$ cat config.mk
export PLATFORM = ihp-sg13g2
export DESIGN_NAME = uart_rx_frame_ctrl
export DESIGN_NICKNAME = d
export VERILOG_FILES = /design/src/rtl/uart_rx_frame_ctrl.sv
export SDC_FILE = /design/constraint.sdc
export NUM_CORES = 1
export LEC_CHECK = 0
export BUFFER_PORTS_ARGS = -buffer_cell sg13g2_buf_2
export CORE_UTILIZATION = 50
export DETAILED_ROUTE_END_ITERATION = 12
export PLACE_DENSITY = 0.69
export SYNTH_ARGS = -nofsm -noshare
export SYNTH_HDL_FRONTEND = slang
export SYNTH_SLANG_ARGS = --single-unit
$ cat constraint.sdc
create_clock -name clk -period 3.6 [get_ports clk]
set_input_delay 0.72 -clock clk [delete_from_list [all_inputs] [get_ports clk]]
set_output_delay 0.72 -clock clk [all_outputs]
set_load 0.01 [all_outputs]
$ cat src/rtl/uart_rx_frame_ctrl.sv
// uart_rx_frame_ctrl: frames a UART byte stream (SOF, LEN, payload, XOR csum) into checked packets
module uart_rx_frame_ctrl #(
  parameter int         MAX_LEN = 16,
  parameter logic [7:0] SOF     = 8'hA5,
  parameter int         TIMEOUT = 1024
) (
  input  logic       clk,
  input  logic       rst,
  input  logic [7:0] rx_data,
  input  logic       rx_valid,
  output logic [7:0] out_data,
  output logic       out_valid,
  input  logic       out_ready,
  output logic       out_last,
  output logic       frame_ok,
  output logic       frame_err,
  output logic [1:0] err_code,
  output logic       busy
);
  localparam int IW = $clog2(MAX_LEN);
  localparam int TW = $clog2(TIMEOUT);
  typedef enum logic [2:0] {IDLE, LEN, PAYLOAD, CSUM, DRAIN} state_t;
  state_t state;
  logic [7:0] mem [MAX_LEN];
  logic [IW-1:0] wr_idx, rd_idx, lm1;
  logic [7:0] csum;
  logic [TW-1:0] tcnt;
  logic timed, tmo, xfer;
  assign timed = state inside {LEN, PAYLOAD, CSUM};
  assign tmo = timed && !rx_valid && tcnt == TW'(TIMEOUT - 1);
  assign xfer = out_valid && out_ready;
  assign out_valid = state == DRAIN;
  assign busy = state != IDLE;
  assign out_last = out_valid && rd_idx == lm1;
  assign out_data = out_valid ? mem[rd_idx] : '0;
  // lm1 holds L-1 so it fits the index width even when L == MAX_LEN
  always_ff @(posedge clk)
    if (state == PAYLOAD && rx_valid) mem[wr_idx] <= rx_data;
  always_ff @(posedge clk or negedge rst) begin
    if (!rst) begin
      state <= IDLE;
      wr_idx <= '0;
      rd_idx <= '0;
      lm1 <= '0;
      csum <= '0;
      tcnt <= '0;
      frame_ok <= 1'b0;
      frame_err <= 1'b0;
      err_code <= 2'd0;
    end else begin
      frame_ok <= 1'b0;
      frame_err <= 1'b0;
      err_code <= 2'd0;
      tcnt <= (rx_valid || !timed) ? '0 : tcnt + TW'(1);
      if (tmo) begin
        frame_err <= 1'b1;
        err_code <= 2'd2;
        state <= IDLE;
      end else begin
        case (state)
          IDLE: if (rx_valid && rx_data == SOF) state <= LEN;
          LEN:
            if (rx_valid) begin
              if (rx_data == 8'd0 || rx_data > 8'(MAX_LEN)) begin
                frame_err <= 1'b1;
                err_code <= 2'd0;
                state <= IDLE;
              end else begin
                lm1 <= IW'(rx_data - 8'd1);
                csum <= rx_data;
                wr_idx <= '0;
                state <= PAYLOAD;
              end
            end
          PAYLOAD:
            if (rx_valid) begin
              csum <= csum ^ rx_data;
              wr_idx <= wr_idx + IW'(1);
              if (wr_idx == lm1) state <= CSUM;
            end
          CSUM:
            if (rx_valid) begin
              if (rx_data == csum) begin
                frame_ok <= 1'b1;
                rd_idx <= '0;
                state <= DRAIN;
              end else begin
                frame_err <= 1'b1;
                err_code <= 2'd1;
                state <= IDLE;
              end
            end
          DRAIN: begin
            if (rx_valid) begin
              frame_err <= 1'b1;
              err_code <= 2'd3;
            end
            if (xfer) begin
              rd_idx <= rd_idx + IW'(1);
              if (out_last) state <= IDLE;
            end
          end
          default: state <= IDLE;
        endcase
      end
    end
  end
endmodule

==> flow_metrics.env, run 1 <==
export IMPL_leakage_uw=0.861
export IMPL_gp_congestion=0.447
export IMPL_grt_max_degree=17
export IMPL_mostFrequentLayoutCells="165 x dfrbpq_1, 132 x mux2_1, 128 x tiehi"
export IMPL_timing_final_setup_violations=0
export IMPL_viasPerCell=6.23
export IMPL_slew_violations=0
export IMPL_numPortBuffers=26
export IMPL_tritoncts_num_buffers=49
export IMPL_yosys_register_bits=165
export IMPL_antennaDiodeCount=0
export IMPL_area_sequential_mm2=0.00808
export IMPL_syn_cell_area_mm2=0.0148
export IMPL_run_status="complete, but fails checks"
export IMPL_cp_end_kind="output pin"
export IMPL_area_delta_synth_final_pct=15.8
export IMPL_top_level_ports=27
export IMPL_synthDominantCellAreaShare_pct=54.6
export IMPL_start_kind="register"
export IMPL_power_density_mw_per_mm2=312
export IMPL_die_x_um=207
export IMPL_fanout_violations=1
export IMPL_timing_fmax_ghz=0.365
export IMPL_coreArea_mm2=0.0291
export IMPL_initial_utilization_pct=50.8
export IMPL_synth_top_cells_by_area="dfrbpq_1 55%, mux2_1 16%, mux4_1 10%"
export IMPL_grt_setup_unrepaired="no"
export IMPL_grt_antenna_before_repair=0
export IMPL_clock_tree_htree_level_count=5
export IMPL_die_area_mm2=0.0429
export IMPL_number_of_maximum_capacitance_violations=0
export IMPL_min_path_type="reg -> reg"
export IMPL_synth_top_area_cell="dfrbpq_1"
export IMPL_worstSkewPairLatency_ps=370
export IMPL_fillers=1435
export IMPL_path_buf_inv=3
export IMPL_cts_post_setup_buffers_inserted=0
export IMPL_drt_wirelength_per_cell_um=32.7
export IMPL_firstDrtPassIters=4
export IMPL_die_height_um=207
export IMPL_worst_endpoint_required_ps=2880
export IMPL_post_cts_resize_count=0
export IMPL_timing_critical_path_slowest_stage_cell="dfrbpq_1"
export IMPL_floorplan_tapcells=0
export IMPL_fin_hold_ws_ps=311
export IMPL_globalRoute_totalOverflow=0
export IMPL_globalRouteTotalUtil_pct=8.41
export IMPL_layout_drive_gt1_share_pct=10.4
export IMPL_clockBufferDepth=3
export IMPL_critPathTopFamily="buffers and inverters"
export IMPL_number_of_distinct_library_cell_variants_in_the_gate_level_netlist_after_synthesis=35
export IMPL_avgSynthCellArea_um2=24.0
export IMPL_vias_in_the_first_global_route=5391
export IMPL_violations="fanout limit"
export IMPL_crit_type="reg -> out"
export IMPL_drt_total_wl_um=26400
export IMPL_grt_first_pass_wirelength_um=40200
export IMPL_crit_path_max_incr_delay_ps=360
export IMPL_number_of_sinks_driven_by_the_clock_tree=165
export IMPL_dpl_hpwl_um=18600
export IMPL_synth_warnings=1
export IMPL_rows=45
export IMPL_path_cells="buf_1 -> buf_1 -> mux4_1 -> mux4_1 -> and2_1 -> buf_2"
export IMPL_crit_share_post_route_pct=76.2
export IMPL_initialDrtViolationCount=223
export IMPL_worst_ep_arrival_time_ps=2020
export IMPL_fin_total_pwr_uw=5350
export IMPL_tritoncts_clock_tree="built"
export IMPL_final_min_clock_period_ps=2740
export IMPL_dr_total_vias=5030
export IMPL_multi_input_combinational_cell_area_mm2=0.00593
export IMPL_detail_route_antenna_nets=0
export IMPL_post_route_drc_count=0
export IMPL_cts_clk_slew_worst_paths_ps=30
export IMPL_power_ir_vdd_worst_mv=4.38
export IMPL_cts_hold_buffers=0
export IMPL_hold_viol_final=0
export IMPL_clock_skew_final_ps=10.3
export IMPL_setup_total_negative_slack_ps=0
export IMPL_fin_util_pct=58.8
export IMPL_timing_max_slew_rel_slack_pct=70.1
export IMPL_layout_commonest_cell="dfrbpq_1"
export IMPL_worst_pin_slew_ps=750
export IMPL_finalNetCount=816
export IMPL_cts_root_buffer="buf_8"
export IMPL_critPathMaxFanout=8
export IMPL_postSynthCellCount=616
export IMPL_ys_seq_area_share_pct=54.6
==> path summary, 6_finish.rpt <==
check / startpoint / end / slack, ps / cells past startpoint
setup / recovery: rd_idx[2] / out_data[0] / 860 / 6
hold / removal: tcnt[0] / tcnt[0] / 310 / 1
setup reg to reg: state[1] / mem[15][2] / 1740 / 4
hold reg to reg: tcnt[0] / tcnt[0] / 310 / 1
max in group asynchronous: rst / rd_idx[3] / 2230 / 4
min in group asynchronous: rst / tcnt[6] / 590 / 1
==> cell usage after synthesis, drive strengths merged <==
| library cell | n |
|---|---|
| xor2 | 15 |
| dfrbpq | 165 |
| nor4 | 5 |
| a221oi | 1 |
| nand3b | 1 |
| nand2 | 20 |
| and2 | 17 |
| mux2 | 132 |
| buf | 64 |
| a22oi | 7 |
| and4 | 3 |
| a21o | 1 |
| mux4 | 40 |
| nor3 | 9 |
| xnor2 | 17 |
| nand3 | 10 |
| or3 | 1 |
| nor2 | 24 |
| or2 | 5 |
| a21oi | 7 |
| tiehi | 1 |
| nand4 | 12 |
| inv | 16 |
| nor2b | 9 |
| o21ai | 27 |
| or4 | 1 |
| nand2b | 6 |
==> where the power goes <==
part | switching, uW | total, uW | internal, uW
sequential | 41.2 | 2570 | 2530
combinational | 318 | 843 | 525
clock | 616 | 1940 | 1320
total | 975 | 5350 | 4380
==> flip-flops by register name, indices dropped and copies added (netlist names) <==
register and flops:
frame_err 1, frame_ok 1, state 3, err_code 2
mem 128, wr_idx 4, csum 8, rd_idx 4
tcnt 10, lm1 4
==> through the flow <==
step / std cells / setup WS (ps) / instance area [um2]
6_report: 807 / 858 / 17200
4_1_cts: 807 / 807 / 17200
3_5_place_dp: 753 / 1220 / 15600
3_3_place_gp: 753 / 1260 / 15600
5_1_grt: 807 / 733 / 17200
2_1_floorplan: 743 / 1810 / 15700
==> cell type report <==
| type | instances | area share (%) |
|---|---|---|
| sequential | 165 | 47.1 |
| multi-input combinational | 370 | 34.6 |
| clock buffer | 49 | 8.77 |
| tie | 128 | 5.42 |
| timing repair buffer | 74 | 3.43 |
| inverter | 16 | 0.508 |
| clock inverter | 5 | 0.159 |
==> cell families after synthesis <==
family / Yosys count / share of synthesized area (%)
multiplexers: 172 / 26.5
flip-flops: 165 / 54.6
AND/OR/NAND/NOR: 123 / 7.70
buffers and inverters: 80 / 5.28
AO/OA/AOI/OAI: 43 / 2.78
XOR/XNOR: 32 / 3.14
other: 1 / 0.0490
==> metal layers <==
layer,up-vias,global-route usage (%),wire (um)
Metal3,58,13.7,11900
Metal1,2612,-,-
Metal4,4,0.0415,309
Metal5,-,0,14
Metal2,2356,20.6,14200
(Power assumes the default switching activity.)
==> run 2, diff against run 1 <==
ABC_AREA = 1   (was default)
PLACE_DENSITY = 0.72   (was 0.69)
clock period = 2.3 ns   (was 3.6 ns; I/O delays follow)
==> flow_metrics.env, run 2 <==
export IMPL_yosys_most_used_dff="dfrbpq_1"
export IMPL_finalNetCount=1191
export IMPL_layout_drive_gt1_share_pct=10.3
export IMPL_crit_type="reg -> out"
export IMPL_grt_antenna_before_repair=0
export IMPL_slew_violations=0
export IMPL_die_area_mm2=0.0431
export IMPL_biggestRegsByFlops="mem (128), tcnt (10), csum (8)"
export IMPL_yosys_register_bits=165
export IMPL_run_status="complete, but fails checks"
export IMPL_grt_setup_unrepaired="no"
export IMPL_drt_total_wl_um=28700
export IMPL_initialDrtViolationCount=316
export IMPL_cts_post_setup_buffers_inserted=0
export IMPL_syn_cell_area_mm2=0.0149
export IMPL_number_of_distinct_library_cell_variants_in_the_gate_level_netlist_after_synthesis=34
export IMPL_cts_hold_buffers=0
export IMPL_post_route_drc_count=0
export IMPL_worstSkewPairLatency_ps=370
export IMPL_clockBufferDepth=3
export IMPL_leakage_uw=0.820
export IMPL_floorplan_tapcells=0
export IMPL_clock_skew_final_ps=6.03
export IMPL_timing_fmax_ghz=0.462
export IMPL_synth_top_cells_by_area="dfrbpq_1 54%, o21ai_1 11%, nand2_1 8.2%"
export IMPL_area_delta_synth_final_pct=18.9
export IMPL_mostFrequentLayoutCells="178 x o21ai_1, 168 x nand2_1, 165 x dfrbpq_1"
export IMPL_number_of_flip_flops_under_the_largest_register_name=128
export IMPL_post_cts_resize_count=0
export IMPL_critPathMostFrequentCell="buf_1"
export IMPL_tritoncts_num_buffers=49
export IMPL_postSynthCellCount=942
export IMPL_drt_wirelength_per_cell_um=24.3
export IMPL_timing_max_slew_rel_slack_pct=86.1
export IMPL_path_cells="buf_1 -> buf_1 -> buf_1 -> o21ai_1 -> a21oi_1 -> nor2_1 -> o21ai_1 -> nand3_1 -> a21oi_1 -> buf_2"
export IMPL_violations="fanout limit"
export IMPL_cts_clk_slew_worst_paths_ps=30
export IMPL_critPathTopFamily="buffers and inverters"
export IMPL_dr_total_vias=6903
export IMPL_registers_top_by_ff_count="mem"
export IMPL_initial_utilization_pct=50.9
export IMPL_layout_cells_non_filler=1182
export IMPL_synth_warnings=1
export IMPL_firstDrtPassIters=4
export IMPL_number_of_sinks_driven_by_the_clock_tree=165
export IMPL_detail_route_antenna_nets=0
export IMPL_worst_pin_slew_ps=347
export IMPL_min_path_type="reg -> reg"
export IMPL_avgSynthCellArea_um2=15.8
export IMPL_critPathMaxFanout=8
export IMPL_power_density_mw_per_mm2=598
export IMPL_tritoncts_clock_tree="built"
export IMPL_start_kind="register"
export IMPL_antennaDiodeCount=0
export IMPL_grt_max_degree=17
export IMPL_gp_congestion=0.490
export IMPL_layout_commonest_cell="o21ai_1"
export IMPL_numPortBuffers=26
export IMPL_rows=45
export IMPL_final_min_clock_period_ps=2160
export IMPL_most_numerous_cell_in_the_yosys_netlist="o21ai_1"
export IMPL_number_of_maximum_capacitance_violations=0
export IMPL_crit_share_post_route_pct=94.1
export IMPL_timing_final_setup_violations=0
export IMPL_fanout_violations=1
export IMPL_synthDominantCellAreaShare_pct=54.2
export IMPL_crit_path_max_incr_delay_ps=200
export IMPL_path_buf_inv=4
export IMPL_worst_endpoint_required_ps=1840
export IMPL_clock_tree_htree_level_count=5
export IMPL_die_height_um=208
export IMPL_hold_viol_final=0
export IMPL_top_level_ports=27
export IMPL_grt_first_pass_wirelength_um=45100
export IMPL_vias_in_the_first_global_route=6912
export IMPL_coreArea_mm2=0.0293
export IMPL_synth_top_area_cell="dfrbpq_1"
export IMPL_timing_critical_path_slowest_stage_cell="dfrbpq_1"
export IMPL_cp_end_kind="output pin"
export IMPL_viasPerCell=5.84
export IMPL_die_x_um=208
export IMPL_synthTopCellsByCount="178 x o21ai_1, 168 x nand2_1, 165 x dfrbpq_1"
export IMPL_globalRouteTotalUtil_pct=9.07
export IMPL_ys_seq_area_share_pct=54.2
export IMPL_place_detailed_instances=1128
export IMPL_globalRoute_totalOverflow=0
export IMPL_power_ir_vdd_worst_mv=9.71
export IMPL_dpl_hpwl_um=21700
export IMPL_worst_ep_arrival_time_ps=1700
export IMPL_setup_total_negative_slack_ps=0
export IMPL_cts_root_buffer="buf_8"
[run 2: cell count changes in the layout (fill, tap and decap cells not counted), sizes merged, moves of 18 or more]
cell    delta
a21oi     +31
buf       +45
inv       +48
mux2     -127
mux4      -40
nand2    +176
nand2b    +51
nand3     +50
nor2      +18
o21ai    +151
[run 2: final cells by class]
cell class / instances / area, um2
Fill cell: 1551 / 11600
Sequential cell: 165 / 8080
Multi-Input combinational cell: 652 / 5890
Inverter: 64 / 383
Tie cell: 128 / 929
Clock buffer: 49 / 1500
Timing Repair Buffer: 119 / 916
Clock inverter: 5 / 27.2
[run 2: worst paths after layout]
check,to,cells after the start,slack [ps],startpoint
worst max-delay path,out_data[7],10,140,rd_idx[2]
worst min-delay path,mem[7][4],2,290,mem[7][4]
worst max register to register,mem[4][1],11,790,state[2]
worst min register to register,mem[7][4],2,290,mem[7][4]
max in group asynchronous,rd_idx[0],3,1420,rst
min in group asynchronous,csum[0],1,300,rst
[run 2: worst min-delay path, stage by stage, from the launching register on]
cell and delay (ps):
dfrbpq_1 170, nand2_1 40, o21ai_1 40
[run 2: routing by layer]
metal   GRT usage [%]  vias up  wire length [um]
Metal3           14.5      164             12700
Metal2           22.4     3148             15000
Metal5              0        -                48
Metal4          0.113        4              1070
Metal1              -     3587                 -
[run 2: kinds of logic (layout without fill, tap and decap cells)]
kind of cell,count (synthesis),after routing,share of synthesized area (%)
and+or+nand+nor,392,392,22.1
AOI/OAI and AO/OA,228,228,14.2
DFF,165,165,54.2
other,1,128,0.0487
buffers and inverters,124,237,6.24
muxes,5,5,0.608
xor gates and xnor gates,27,27,2.63
[run 2: where the power goes]
part,internal (uW),switching (uW),total (uW)
clock,2070,949,3020
combinational,839,1230,2070
sequential,5170,362,5530
[run 2: metrics by stage]
step	hold slack (ps)	util (%)	cell area, um2	total power, uW	setup WS (ps)
floorplan	259	-	15800	6990	783
global placement	273	55.3	16200	7520	521
detailed placement	281	55.3	16200	7580	473
CTS	270	60.5	17700	10600	75.9
global route	263	60.5	17700	11100	4.57
finish	286	60.5	17700	10600	136
==> run 3, diff against run 2 <==
CORE_MARGIN = 24   (was default)
==> flow_metrics.env, run 3 (synthesized netlist as in run 2, its figures left out) <==
export IMPL_run_status="complete, but fails checks"
export IMPL_violations="fanout limit"
export IMPL_antennaDiodeCount=0
export IMPL_hold_viol_final=0
export IMPL_worst_pin_slew_ps=350
export IMPL_globalRoute_totalOverflow=0
export IMPL_drt_total_wl_um=28600
export IMPL_dpl_hpwl_um=21500
export IMPL_timing_fmax_ghz=0.474
export IMPL_grt_setup_unrepaired="no"
export IMPL_dr_total_vias=6944
export IMPL_die_height_um=221
export IMPL_power_density_mw_per_mm2=598
export IMPL_grt_antenna_before_repair=0
export IMPL_timing_critical_path_slowest_stage_cell="dfrbpq_1"
export IMPL_rows=45
export IMPL_timing_final_setup_violations=0
export IMPL_path_cells="inv_1 -> buf_2 -> buf_1 -> a21oi_1 -> o21ai_1 -> a21oi_1 -> a221oi_1 -> o21ai_1 -> buf_2"
export IMPL_initialDrtViolationCount=368
export IMPL_layout_commonest_cell="o21ai_1"
export IMPL_crit_share_post_route_pct=91.7
export IMPL_crit_path_max_incr_delay_ps=240
export IMPL_fin_total_pwr_uw=10600
export IMPL_initial_utilization_pct=50.9
export IMPL_start_kind="register"
export IMPL_cp_end_kind="output pin"
export IMPL_cts_hold_buffers=0
export IMPL_detail_route_antenna_nets=0
export IMPL_grt_max_degree=17
export IMPL_gp_congestion=0.498
export IMPL_setup_total_negative_slack_ps=0
export IMPL_number_of_flip_flops_under_the_largest_register_name=128
export IMPL_floorplan_tapcells=0
export IMPL_fanout_violations=1
export IMPL_vias_in_the_first_global_route=6814
export IMPL_clock_tree_htree_level_count=5
export IMPL_biggestRegsByFlops="mem (128), tcnt (10), csum (8)"
export IMPL_globalRouteTotalUtil_pct=7.94
export IMPL_tritoncts_clock_tree="built"
export IMPL_grt_first_pass_wirelength_um=44500
export IMPL_cts_post_setup_buffers_inserted=0
export IMPL_numPortBuffers=26
export IMPL_area_delta_synth_final_pct=19.1
export IMPL_worst_endpoint_required_ps=1840
export IMPL_firstDrtPassIters=5
export IMPL_finalNetCount=1192
export IMPL_clockBufferDepth=3
export IMPL_die_area_mm2=0.0487
export IMPL_leakage_uw=0.814
export IMPL_timing_hold_worst_path_depth=2
export IMPL_slew_violations=0
export IMPL_worst_ep_arrival_time_ps=1650
export IMPL_path_buf_inv=4
export IMPL_final_min_clock_period_ps=2110
export IMPL_viasPerCell=5.87
export IMPL_layout_drive_gt1_share_pct=11.0
export IMPL_drt_wirelength_per_cell_um=24.2
export IMPL_number_of_maximum_capacitance_violations=0
export IMPL_critPathMaxFanout=7
export IMPL_number_of_sinks_driven_by_the_clock_tree=165
export IMPL_timing_max_slew_rel_slack_pct=86.0
export IMPL_coreArea_mm2=0.0293
export IMPL_post_route_drc_count=0
export IMPL_min_path_type="reg -> reg"
export IMPL_worstSkewPairLatency_ps=370
export IMPL_critical_path_depth=9
export IMPL_registers_top_by_ff_count="mem"
export IMPL_mostFrequentLayoutCells="178 x o21ai_1, 168 x nand2_1, 165 x dfrbpq_1"
export IMPL_crit_type="reg -> out"
export IMPL_power_ir_vdd_worst_mv=11.9
export IMPL_critPathTopFamily="compound AO/OA/AOI/OAI gates"
export IMPL_cts_root_buffer="buf_8"
export IMPL_tritoncts_num_buffers=49
export IMPL_clock_skew_final_ps=5.46
export IMPL_top_level_ports=27
export IMPL_cts_clk_slew_worst_paths_ps=30
export IMPL_ff2ff_path_depth=8
export IMPL_die_x_um=221
-- run 3: cell count changes in the layout (fill, tap and decap cells not counted), sizes merged --
cell	delta
buf	+1
-- run 3: layout make-up --
type	count	area (um2)
fill	1572	11600
clock inverter	5	27.2
clock buffer	49	1500
inverter	64	383
multi-input combinational	652	5890
tie	128	929
sequential	165	8080
timing repair buffer	120	938
-- run 3: path summary, 6_finish.rpt --
check / start / to / slack, ps
min: mem[14][5] / mem[14][5] / 290
min in group asynchronous: rst / csum[4] / 340
max reg2reg: tcnt[0] / state[1] / 790
max in group asynchronous: rst / tcnt[3] / 1430
max: rd_idx[2] / out_data[3] / 190
min reg2reg: mem[14][5] / mem[14][5] / 290
-- run 3: routing by layer --
layer | global-route usage, % | up-vias | routed length, um
Metal5 | 0 | - | 38
Metal1 | - | 3598 | -
Metal4 | 0.00910 | 4 | 1060
Metal3 | 12.8 | 161 | 12700
Metal2 | 19.7 | 3181 | 14900
-- run 3: per-stage QoR --
stage	hold slack (ps)	utilization [%]	instances	setup slack [ps]	area (um2)
floorplan	259	-	1069	783	15800
global placement	274	55.3	1129	527	16200
detailed placement	279	55.3	1129	480	16200
CTS	271	60.5	1183	67.4	17700
global route	289	60.6	1183	13.8	17800
finish	285	60.6	1183	192	17800
-- run 3: power by group --
| group | total (uW) | internal [uW] | switching [uW] |
|---|---|---|---|
| Combinational | 2060 | 849 | 1210 |
| Clock | 3020 | 2070 | 953 |
| Sequential | 5530 | 5170 | 364 |
| Total | 10600 | 8080 | 2530 |
-- run 3: what timing repair did --
action,4_1_cts,5_1_grt
gates resized for setup,0,10
endpoints found under the setup margin,0,6
endpoints found under the hold margin,0,0
-- run 3: tightest hold or removal path: stages (launching register included) --
cell	delay, ps
dfrbpq_1	170
nand2_1	40
o21ai_1	40
